### src/rtl/shifter_left_sequential.sv
// Multi-cycle left shifter: one bit per clock, with a fast path for zero shifts
// and for shifts of WIDTH or more. One request is in flight at a time.
module shifter_left_sequential #(
    parameter int unsigned WIDTH       = 8,
    parameter int unsigned SHIFT_WIDTH = 4,
    parameter logic [0:0]  PAD_VALUE   = 1'b0
) (
    input  logic                   clock,
    input  logic                   resetn,
    input  logic                   input_valid,
    output logic                   input_ready,
    input  logic [WIDTH-1:0]       input_data,
    input  logic [SHIFT_WIDTH-1:0] input_shift,
    output logic                   output_valid,
    input  logic                   output_ready,
    output logic [WIDTH-1:0]       output_data,
    output logic                   busy
);

    // Sized from WIDTH only, so it always holds WIDTH-1 whatever SHIFT_WIDTH is.
    localparam int unsigned COUNT_WIDTH = (WIDTH > 2) ? $clog2(WIDTH) : 1;

    typedef enum logic [1:0] {
        StIdle,
        StShifting,
        StDone
    } state_t;

    state_t                 state_q;
    logic [WIDTH-1:0]       data_q;
    logic [COUNT_WIDTH-1:0] count_q;
    logic [31:0]            shift_ext;

    assign shift_ext = 32'(input_shift);

    always_ff @(posedge clock or negedge resetn) begin
        if (!resetn) begin
            state_q <= StIdle;
            data_q  <= '0;
            count_q <= '0;
        end else begin
            unique case (state_q)
                StIdle: begin
                    if (input_valid) begin
                        if (shift_ext == 32'd0) begin
                            data_q  <= input_data;
                            state_q <= StDone;
                        end else if (shift_ext >= WIDTH) begin
                            data_q  <= {WIDTH{PAD_VALUE[0]}};
                            state_q <= StDone;
                        end else begin
                            data_q  <= input_data;
                            count_q <= COUNT_WIDTH'(shift_ext);
                            state_q <= StShifting;
                        end
                    end
                end
                StShifting: begin
                    data_q  <= {data_q[WIDTH-2:0], PAD_VALUE[0]};
                    count_q <= count_q - COUNT_WIDTH'(1);
                    if (count_q == COUNT_WIDTH'(1)) begin
                        state_q <= StDone;
                    end
                end
                StDone: begin
                    if (output_ready) begin
                        state_q <= StIdle;
                    end
                end
                default: state_q <= StIdle;
            endcase
        end
    end

    assign input_ready  = (state_q == StIdle);
    assign output_valid = (state_q == StDone);
    assign busy         = (state_q != StIdle);
    assign output_data  = data_q;

endmodule

### config.mk
export PLATFORM = ihp-sg13g2
export DESIGN_NAME = shifter_left_sequential
export DESIGN_NICKNAME = d
export VERILOG_FILES = /design/src/rtl/shifter_left_sequential.sv
export SDC_FILE = /design/constraint.sdc
export NUM_CORES = 1
export LEC_CHECK = 0
export BUFFER_PORTS_ARGS = -buffer_cell sg13g2_buf_4
export CAP_MARGIN = 20
export CORE_MARGIN = 20
export CORE_UTILIZATION = 25
export CTS_CLUSTER_SIZE = 5
export DETAILED_ROUTE_END_ITERATION = 6
export SETUP_SLACK_MARGIN = 0.02
export SLEW_MARGIN = 5
export SYNTH_ARGS = -nofsm -noshare
export SYNTH_HDL_FRONTEND = slang
export SYNTH_SLANG_ARGS = --single-unit
### constraint.sdc
create_clock -name clock -period 0.8 [get_ports clock]
set_input_delay 0.16 -clock clock [delete_from_list [all_inputs] [get_ports clock]]
set_output_delay 0.16 -clock clock [all_outputs]
set_load 0.005 [all_outputs]
### ihp-sg13g2_excerpts/config.mk
# Excerpt of ihp-sg13g2/config.mk
# The design's config.mk overrides what is set with ?=.
export DONT_USE_CELLS += \
sg13g2_lgcp_1 \
sg13g2_sighold \
sg13g2_slgcp_1 \
sg13g2_dfrbp_2
export MIN_ROUTING_LAYER    ?= Metal2
export MAX_ROUTING_LAYER    ?= Metal5
### ihp-sg13g2_excerpts/tech.lef
# Excerpt of ihp-sg13g2/lef/sg13g2_tech.lef
LAYER Metal1
  TYPE ROUTING ;
  DIRECTION HORIZONTAL ;
  PITCH 0.42 ;
  WIDTH 0.16 ;
END Metal1
LAYER Metal2
  TYPE ROUTING ;
  DIRECTION VERTICAL ;
  PITCH 0.48 ;
  WIDTH 0.20 ;
END Metal2
LAYER Metal3
  TYPE ROUTING ;
  DIRECTION HORIZONTAL ;
  PITCH 0.42 ;
  WIDTH 0.20 ;
END Metal3
LAYER Metal4
  TYPE ROUTING ;
  DIRECTION VERTICAL ;
  PITCH 0.48 ;
  WIDTH 0.20 ;
END Metal4
LAYER Metal5
  TYPE ROUTING ;
  DIRECTION HORIZONTAL ;
  PITCH 0.42 ;
  WIDTH 0.20 ;
END Metal5
# Excerpt of ihp-sg13g2/lef/sg13g2_stdcell.lef
SITE CoreSite
  CLASS CORE ;
  SIZE 0.48 BY 3.78 ;
END CoreSite
### ihp-sg13g2_excerpts/setRC.tcl
# Excerpt of ihp-sg13g2/setRC.tcl
# kohm/um and pF/um, for estimates until the routed wires are extracted.
set_layer_rc -layer Metal2 -resistance 2.53519E-03 -capacitance 1.69121E-04
set_layer_rc -layer Metal3 -resistance 1.54329E-03 -capacitance 1.82832E-04
set_layer_rc -layer Metal4 -resistance 6.31424E-04 -capacitance 1.66454E-04
set_layer_rc -layer Metal5 -resistance 6.84051E-04 -capacitance 8.57431E-05
set_wire_rc -signal -resistance 2.07259E-03 -capacitance 1.73072E-04
set_wire_rc -clock -resistance 2.48603E-03 -capacitance 1.44812E-04
### ihp-sg13g2_excerpts/cells.lib
/* Parts of the Liberty data used for synthesis and timing (excerpt, values as in the source). It
   holds, for a selection of cell families, the type with the most instances after synthesis of the
   first run. It also covers part of the worst setup path after synthesis of the first run. Some of
   that path's arcs have their delay table, with only the index points near the path's slews and
   loads. Of an arc's conditions, only those that set its delay on the path are kept. Further tables
   are examples, with their first few index points only. Other cells, attributes and tables are
   omitted. */
/* ihp-sg13g2/lib/sg13g2_stdcell_typ_1p20V_25C.lib */
library (sg13g2_stdcell_typ_1p20V_25C) {
  delay_model : table_lookup;
  capacitive_load_unit (1,pf);
  leakage_power_unit : "1pW";
  time_unit : "1ns";
  voltage_unit : "1V";
  nom_temperature : 25;
  nom_voltage : 1.2;
  operating_conditions (sg13g2_stdcell_typ_1p20V_25C) {
    process : 1;
    temperature : 25;
    voltage : 1.2;
  }
  lu_table_template (TIMING_DELAY_7x7ds1) {
    variable_1 : input_net_transition;
    variable_2 : total_output_net_capacitance;
  }
  power_lut_template (passive_POWER_7x1ds1) {
    variable_1 : input_transition_time;
  }
  cell (sg13g2_a22oi_1) {
    area : 10.8486;
    cell_leakage_power : 138.865;
    pin (Y) {
      direction : "output";
      function : "!((A1*A2)+(B1*B2))";
    }
    pin (A1) {
      direction : "input";
      capacitance : 0.00310361;
    }
    pin (A2) {
      direction : "input";
      capacitance : 0.00309569;
    }
    pin (B1) {
      direction : "input";
      capacitance : 0.00303787;
    }
    pin (B2) {
      direction : "input";
      capacitance : 0.00301539;
    }
  }
  cell (sg13g2_dfrbpq_1) {
    area : 48.9888;
    cell_leakage_power : 510.516;
    pin (Q) {
      direction : "output";
      function : "IQ";
      timing () {
        related_pin : "CLK";
        timing_sense : non_unate;
        timing_type : rising_edge;
        cell_rise (TIMING_DELAY_7x7ds1) {
          index_1 ("0.0186, 0.0966");
          index_2 ("0.001, 0.0234");
          values ( \
            "0.156312, 0.221556", \
            "0.193883, 0.259702" \
          );
        }
      }
    }
    pin (CLK) {
      direction : "input";
      capacitance : 0.00276968;
      internal_power () {
        rise_power (passive_POWER_7x1ds1) {
          index_1 ("0.0186, 0.0966, 0.174");
          values ( \
            "0.0110468, 0.0106605, 0.0106869" \
          );
        }
      }
    }
    pin (D) {
      direction : "input";
      capacitance : 0.00141962;
    }
    pin (RESET_B) {
      direction : "input";
      capacitance : 0.00508666;
    }
    ff (IQ,IQN) {
      clear : "RESET_B'";
      clocked_on : "CLK";
      next_state : "D";
    }
  }
  cell (sg13g2_mux2_1) {
    area : 18.144;
    pin (X) {
      direction : "output";
      function : "(!S*A0)+(S*A1)";
      timing () {
        related_pin : "S";
        timing_sense : negative_unate;
        timing_type : combinational;
        when : "(A0 * !A1)";
        cell_fall (TIMING_DELAY_7x7ds1) {
          index_1 ("0.0186, 0.0966");
          index_2 ("0.001, 0.0234");
          values ( \
            "0.138607, 0.204684", \
            "0.171992, 0.237997" \
          );
        }
      }
    }
    pin (A0) {
      direction : "input";
      capacitance : 0.00278055;
    }
    pin (A1) {
      direction : "input";
      capacitance : 0.00288461;
    }
    pin (S) {
      direction : "input";
      capacitance : 0.00505031;
    }
  }
  cell (sg13g2_nand2_1) {
    area : 7.2576;
    cell_leakage_power : 81.2456;
    pin (Y) {
      direction : "output";
      function : "!(A*B)";
    }
    pin (A) {
      direction : "input";
      capacitance : 0.00288593;
    }
    pin (B) {
      direction : "input";
      capacitance : 0.00297812;
    }
  }
  cell (sg13g2_nor2b_2) {
    area : 12.7008;
    pin (Y) {
      direction : "output";
      function : "!(A+!B_N)";
      timing () {
        related_pin : "B_N";
        timing_sense : positive_unate;
        timing_type : combinational;
        cell_rise (TIMING_DELAY_7x7ds1) {
          index_1 ("0.0186, 0.0966, 0.174");
          index_2 ("0.001, 0.0468, 0.078");
          values ( \
            "0.0785573, 0.213982, 0.30378", \
            "0.116584, 0.252127, 0.34221", \
            "0.14183, 0.278166, 0.368214" \
          );
        }
      }
    }
    pin (A) {
      direction : "input";
      capacitance : 0.00567165;
    }
    pin (B_N) {
      direction : "input";
      capacitance : 0.00268047;
    }
  }
  cell (sg13g2_o21ai_1) {
    area : 9.072;
    cell_leakage_power : 126.64;
    pin (Y) {
      direction : "output";
      function : "!((A1+A2)*B1)";
    }
    pin (A1) {
      direction : "input";
      capacitance : 0.00337155;
    }
    pin (A2) {
      direction : "input";
      capacitance : 0.0033406;
    }
    pin (B1) {
      direction : "input";
      capacitance : 0.00320963;
    }
  }
  cell (sg13g2_or2_2) {
    area : 10.8864;
    pin (X) {
      direction : "output";
      function : "(A+B)";
      timing () {
        related_pin : "A";
        timing_sense : positive_unate;
        timing_type : combinational;
        cell_rise (TIMING_DELAY_7x7ds1) {
          index_1 ("0.0966, 0.174");
          index_2 ("0.001, 0.0468");
          values ( \
            "0.108122, 0.1805", \
            "0.136502, 0.211023" \
          );
        }
      }
    }
    pin (A) {
      direction : "input";
      capacitance : 0.00245609;
    }
    pin (B) {
      direction : "input";
      capacitance : 0.00228363;
    }
  }
}
# ---- Cells and area after synthesis of the first run, for the excerpt's cell types
# lib_cell count total_area_um2
set synth_cells_by_type {}
lappend synth_cells_by_type {dfrbpq_1 13 636.9}
lappend synth_cells_by_type {o21ai_1 13 117.9}
lappend synth_cells_by_type {nand2_1 11 79.8}
lappend synth_cells_by_type {a22oi_1 9 97.6}
lappend synth_cells_by_type {mux2_1 1 18.1}
lappend synth_cells_by_type {nor2b_2 1 12.7}
lappend synth_cells_by_type {or2_2 1 10.9}
lappend synth_cells_by_type {{other types (17)} 31 288.5}
lappend synth_cells_by_type {{all cells} 80 1262.5}

# ---- Cell delays on the worst setup path before layout of the first run
# No wires, ideal clock.
dict set report synth_path_start {
  path_type {flip-flop to flip-flop}
  launch_clock_arrival_ns 0.0000
}
# lib_cell arc edge_in_out input_transition_ns fanout load_cap_pF cell_delay_ns out_arrival_ns
set synth_path_arcs {}
lappend synth_path_arcs {dfrbpq_1 {CLK -> Q} {rise -> rise} 0.0000 1 0.0087 0.1698 0.1698}
lappend synth_path_arcs {buf_8 {A -> X} {rise -> rise} 0.0467 10 0.0285 0.0803 0.2501}
lappend synth_path_arcs {nor2b_2 {B_N -> Y} {rise -> rise} 0.0289 7 0.0245 0.1530 0.4031}
lappend synth_path_arcs {or2_2 {A -> X} {rise -> rise} 0.1228 3 0.0112 0.1340 0.5371}
lappend synth_path_arcs {mux2_1 {S -> X} {rise -> fall} 0.0416 1 0.0014 0.1497 0.6868}
dict set report synth_path_end {
  arrival_time_ns 0.6868
  required_ns 0.6781
  path_slack_ns -0.0087
}

==> metrics.csv, run 1 <==
stage,metric,value,unit
yosys,"top cells by area, synth","dfrbpq_1 (50%), o21ai_1 (9.3%), a22oi_1 (7.7%)",
final_layout,Nets,157,
route,final WL,3383,microns
setup_path,critical path startpoint category,flip-flop,
route,Top Metal Used,Metal4,
die,die width,111.1,microns
yosys,Mapped Area,0.001263,sq mm
placement,post-DP HPWL,2354,microns
pwr,total chip power,3.262,mW
cts,"CTS clk-pin slew, worst paths",0.05,ns
pwr,PD cells,1600,mW/mm^2
route,vias per cell,5.929,
yosys,Cell variety after synth,24,
cts,CTS H-tree lvls,1,
die,Top-Level Pins,27,
final_layout,fill count,315,
yosys,dominant cell type by area after synthesis,dfrbpq_1,
final_layout,Antenna Cells,0,
route,first-pass detailed-route iteration total,4,
global_route,wire length of the first global-routing pass,5061,microns
cts,clock buffer count from CTS,3,
sta,RSZ-0062 raised after global routing,true,
sta,fmax,1120,MHz
route,Initial DRC Count,63,
cts,Clock Sinks,13,
placement,Port Buffer Count,26,
die,Rows,18,
final_layout,fraction of layout cells with a size suffix above 1,41.43,%
yosys,register area share after synthesis,50.44,%
die,Die Height,111.1,microns
route,via count,830,
placement,RePlAce Congestion,0.5234,
min_path,Worst Hold Class,primary input to flip-flop,
setup_path,worst-path maximum fanout,5,
sta,Tcrit/Tclk final,111.6,%
pwr,Static Leak,184.7,nW
sta,skew final,0.001411,ns
route,WL Metal3,1456,microns
sta,minimum clock period,0.8929,ns
sta,Final Max Slew Viols,0,
pwr,Max VDD drop,14.97,mV
route,WL Metal2,1773,microns
global_route,Total GRT Usage,3.828,%
setup_path,Worst Setup End Kind,flip-flop,
cts,root buf cell,buf_4,
global_route,number of antenna violations at the first check in global routing,0,
final_layout,"commonest non-fill, non-tap cell in the layout",buf_4,
final_layout,area of the multi-input gates,584.2,sq um
yosys,post-synth top area share,50.44,%
yosys,Avg Inst Size Synth,15.79,sq um
setup_path,Worst Path Arrival,0.94,ns
sta,endpoints failing hold,0,
setup_path,CP required,0.84,ns
yosys,register bit count reported by yosys,13,
cts,Skew-Pair Late Insertion Delay,0.17,ns
sta,max-fanout violation count,0,
die,starting density of the core,26.30,%
yosys,post-synthesis cell count,80,
global_route,vias in the first global route,802,
setup_path,CP Class,flip-flop to flip-flop,
sta,worst slew pin tran,0.1494,ns
die,die area,0.01234,sq mm
route,Metal4 wire length,153,microns
status,failing checks,setup timing,
sta,Final setup viols,14,
route,DRC Markers,0,
global_route,grt total ovfl,0,
final_layout,register area,640.5,sq um
yosys,Syn. warnings,1,
route,routed wire length per instance,24.16,microns
sta,"Worst Setup Slack, final",-0.09291,ns
final_layout,most frequent cells in the layout,"buf_4 (29), buf_1 (22), o21ai_1 (13)",
run,max-cap check violation count,0,
die,Taps Inserted,0,
die,total core area,0.004801,sq mm
cts,TritonCTS clock tree,done,
setup_path,reg2reg setup slack,-0.09,ns
route,DRT antenna net count,0,
final_layout,area grow syn2layout,61.49,%
global_route,pin count of the biggest net entering global routing,9,
cts,Clock Tree Buf Depth,2,
yosys,Syn Nets,96,
sta,relative slew slack,94.04,%
status,run status,"complete, but fails checks",
final_layout,Finished Core Util,42.48,%
critical path: stages (launching register included):
cell and delay (ns):
dfrbpq_2 0.21, buf_1 0.13, nand2b_1 0.10, a21oi_1 0.13
a21oi_1 0.10, a21oi_1 0.09
registers in the layout (all words and copies together) (netlist names):
register,flops
count_q,3
state_q,2
output_data,8
path summary, 6_finish.rpt:
path                           startpoint              to  cells after the start
min reg2reg                output_data[7]  output_data[7]                      2
min                         input_data[0]  output_data[0]                      3
min in group asynchronous          resetn  output_data[0]                      1
max                            state_q[0]      count_q[1]                      5
max reg2reg                    state_q[0]      count_q[1]                      5
max in group asynchronous          resetn      count_q[2]                      2
kinds of logic (layout without fill, tap and decap cells):
logic type,Yosys count,count (layout),share of synthesized area [%]
AND/OR/NAND/NOR,30,30,20.70
AO/OA/AOI/OAI,27,27,20.96
buffers and inverters,9,69,6.467
flip-flops,13,13,50.44
multiplexers,1,1,1.437
layer usage:
| metal | vias to the layer above | global-route usage (%) |
|---|---|---|
| Metal1 | 411 | - |
| Metal2 | 379 | 9.316 |
| Metal3 | 40 | 6.221 |
| Metal4 | 0 | 0.1965 |
| Metal5 | - | 0 |
stage by stage:
step	area (sq um)	instances	hold WS [ns]	TNS (ns)	worst slack [ns]
final	2039	140	0.1547	-0.7734	-0.09291
after CTS	1950	132	0.1542	-0.3562	-0.03861
after global routing	2039	140	0.1719	-1.698	-0.1726
after detailed placement	1756	122	0.2860	-0.3340	-0.07140
after global placement	1756	122	0.2754	-0.06266	-0.02597
after floorplan	1263	80	0.2570	-0.001664	-0.001664
timing repair:
item / 4_1_cts / 5_1_grt
pin swaps: 3 / 6
hold buffers: 0 / 0
setup buffers: 6 / 9
cloned: 0 / 0
setup endpoints to repair: 16 / 16
resized for setup: 20 / 3
final cells by class:
type	instances	area share (%)
sequential	13	31.41
clock buffer	3	2.135
clock inverter	1	0.2669
inverter	5	1.601
multi-input combinational	58	28.65
timing repair buffer	60	35.94
power by group:
group / internal (mW) / switching [mW]
combinational: 0.886 / 0.611
sequential: 1.31 / 0.180
clock: 0.142 / 0.130
total: 2.34 / 0.922
cell usage after synthesis:
cell / count
a21o_1: 1
a21oi_1: 4
a22oi_1: 9
buf_1: 1
buf_2: 1
buf_4: 1
buf_8: 1
dfrbpq_1: 13
inv_1: 5
mux2_1: 1
nand2_1: 11
nand2b_1: 2
nand3_1: 2
nand3b_1: 1
nor2_1: 6
nor2_2: 1
nor2b_1: 1
nor2b_2: 1
nor3_1: 1
nor3_2: 1
nor4_1: 1
o21ai_1: 13
or2_1: 1
or2_2: 1
No activity file was read; power rests on OpenSTA's default activity.
==> inputs of run 2 (changes only) <==
==> constraint.sdc (replaced) <==
create_clock -name clock -period 0.95 [get_ports clock]
set_input_delay 0.19 -clock clock [delete_from_list [all_inputs] [get_ports clock]]
set_output_delay 0.19 -clock clock [all_outputs]
set_load 0.005 [all_outputs]
==> metrics.csv, run 2 (same netlist as run 1, synthesis figures left out) <==
stage,metric,value,unit
placement,Port Buffer Count,26,
sta,endpoints failing hold,0,
sta,fmax,1149,MHz
sta,relative slew slack,94.06,%
global_route,Metal3 Resource Use GR,5.549,%
setup_path,reg2reg setup slack,0.09,ns
min_path,Min-Delay Endpoint,output_data[0],
setup_path,Worst Setup End Kind,primary output,
route,WL Metal3,1387,microns
route,DRT antenna net count,0,
route,via count,699,
global_route,GR Metal4 Demand/Resource,0,%
cts,"CTS clk-pin slew, worst paths",0.05,ns
min_path,Worst Hold Class,primary input to flip-flop,
setup_path,CP Class,flip-flop to primary output,
setup_path,Worst R2R Start,state_q[0],
setup_path,reg2reg end,output_data[4],
cts,clock buffer count from CTS,3,
sta,RSZ-0062 raised after global routing,true,
placement,RePlAce Congestion,0.5231,
die,Die Height,111.1,microns
die,die area,0.01234,sq mm
final_layout,"commonest non-fill, non-tap cell in the layout",buf_4,
global_route,GRT Max-Usage Layer,Metal2,
cts,Clock Tree Buf Depth,2,
global_route,pin count of the biggest net entering global routing,9,
route,WL Metal2,1426,microns
sta,Final Max Slew Viols,0,
final_layout,most frequent cells in the layout,"buf_4 (29), o21ai_1 (13), dfrbpq_1 (11)",
cts,TritonCTS clock tree,done,
route,Metal4 wire length,31,microns
die,Rows,18,
global_route,grt total ovfl,0,
sta,minimum clock period,0.8700,ns
final_layout,area grow syn2layout,42.39,%
pwr,Static Leak,198.8,nW
setup_path,CP required,0.76,ns
cts,CTS H-tree lvls,1,
route,routed wire length per instance,23.71,microns
placement,Placement Cell Area,0.001646,sq mm
cts,Clock Sinks,13,
setup_path,worst-path maximum fanout,8,
sta,max-fanout violation count,0,
placement,post-DP HPWL,2205,microns
route,vias per cell,5.825,
setup_path,critical path startpoint category,flip-flop,
die,die width,111.1,microns
min_path,hold path start,input_data[0],
pwr,PD cells,1344,mW/mm^2
final_layout,Antenna Cells,0,
die,starting density of the core,26.30,%
route,final WL,2845,microns
die,Top-Level Pins,27,
cts,root buf cell,buf_4,
sta,Tcrit/Tclk final,91.58,%
final_layout,fill count,316,
cts,hold_buf cts,0,
min_path,WHS Path Cells,3,
final_layout,fraction of layout cells with a size suffix above 1,36.67,%
sta,worst slew pin tran,0.1490,ns
setup_path,Worst Path Arrival,0.68,ns
route,Initial DRC Count,34,
cts,Skew-Pair Late Insertion Delay,0.17,ns
global_route,number of antenna violations at the first check in global routing,0,
die,total core area,0.004801,sq mm
global_route,wire length of the first global-routing pass,4449,microns
die,Taps Inserted,0,
sta,Setup TNS Final,0,ns
global_route,Total GRT Usage,3.273,%
final_layout,Nets,137,
status,run status,"finished, final reports clean",
sta,Final setup viols,0,
global_route,Metal2 Usage GRT,7.822,%
run,max-cap check violation count,0,
pwr,Max VDD drop,6.334,mV
sta,skew final,0.0001757,ns
route,first-pass detailed-route iteration total,4,
final_layout,"Design Area, Final",0.001798,sq mm
setup_path,r2r worst-path depth,5,
route,DRC Markers,0,
global_route,vias in the first global route,727,
final_layout,max reg flops,8,
-- run 2: cell types whose count changed in the layout (fill, tap and decap cells not counted), moves of 2 or more --
cell	previous run	this run
nand2_1	7	10
buf_1	22	9
inv_2	3	1
nand2_2	4	1
buf_2	6	3
buf_8	6	2
inv_1	3	5
-- run 2: cell type report --
cell class	count	area (sq um)	area share (%)
Clock buffer	3	43.55	2.422
Clock inverter	1	5.443	0.3027
Inverter	5	29.03	1.615
Multi-Input combinational cell	58	562.5	31.28
Sequential cell	13	640.5	35.62
Timing Repair Buffer	40	517.1	28.76
-- run 2: critical path, cell delays in order, from the launching register on --
cell      delay [ns]
dfrbpq_2        0.21
buf_8           0.09
inv_2           0.04
nand2_2         0.05
inv_1           0.04
buf_4           0.08
-- run 2: metal layers --
layer	vias up	part of all wire (%)
Metal3	12	49
Metal1	370	-
Metal5	-	0
Metal2	317	50
Metal4	0	1.1
-- run 2: worst max-delay path by stage --
stage | startpoint | slack, ns | end | cells after the start
after floorplan | state_q[0] | 0.14 | count_q[0] | 4
after global placement | input_valid | 0.08 | count_q[0] | 5
after detailed placement | input_valid | 0.05 | count_q[0] | 5
after CTS | state_q[0] | 0.04 | input_ready | 5
after global routing | state_q[0] | 0.005 | output_data[4] | 5
final | state_q[0] | 0.08 | input_ready | 5
-- run 2: power by group --
part / switching, mW / internal (mW)
clock: 0.111 / 0.120
sequential: 0.139 / 1.10
combinational: 0.410 / 0.532
total: 0.660 / 1.76
-- run 2: what timing repair did --
action,in CTS,in global routing
endpoints found under the setup margin,3,6
gates resized for setup,4,7
pin swaps,0,5
setup buffers,3,3
-- run 2: metrics by stage --
| step | util (%) | hold slack, ns | total power [mW] | worst slack, ns | cells |
|---|---|---|---|---|---|
| detailed placement | 34.28 | 0.2801 | 2.078 | 0.05224 | 110 |
| floorplan | - | 0.2702 | 1.673 | 0.1413 | 80 |
| finish | 37.45 | 0.1859 | 2.417 | 0.08003 | 120 |
| global placement | 34.28 | 0.2772 | 2.070 | 0.07919 | 110 |
| global route | 37.45 | 0.1877 | 2.585 | 0.005021 | 120 |
| CTS | 36.17 | 0.1837 | 2.375 | 0.04242 | 117 |
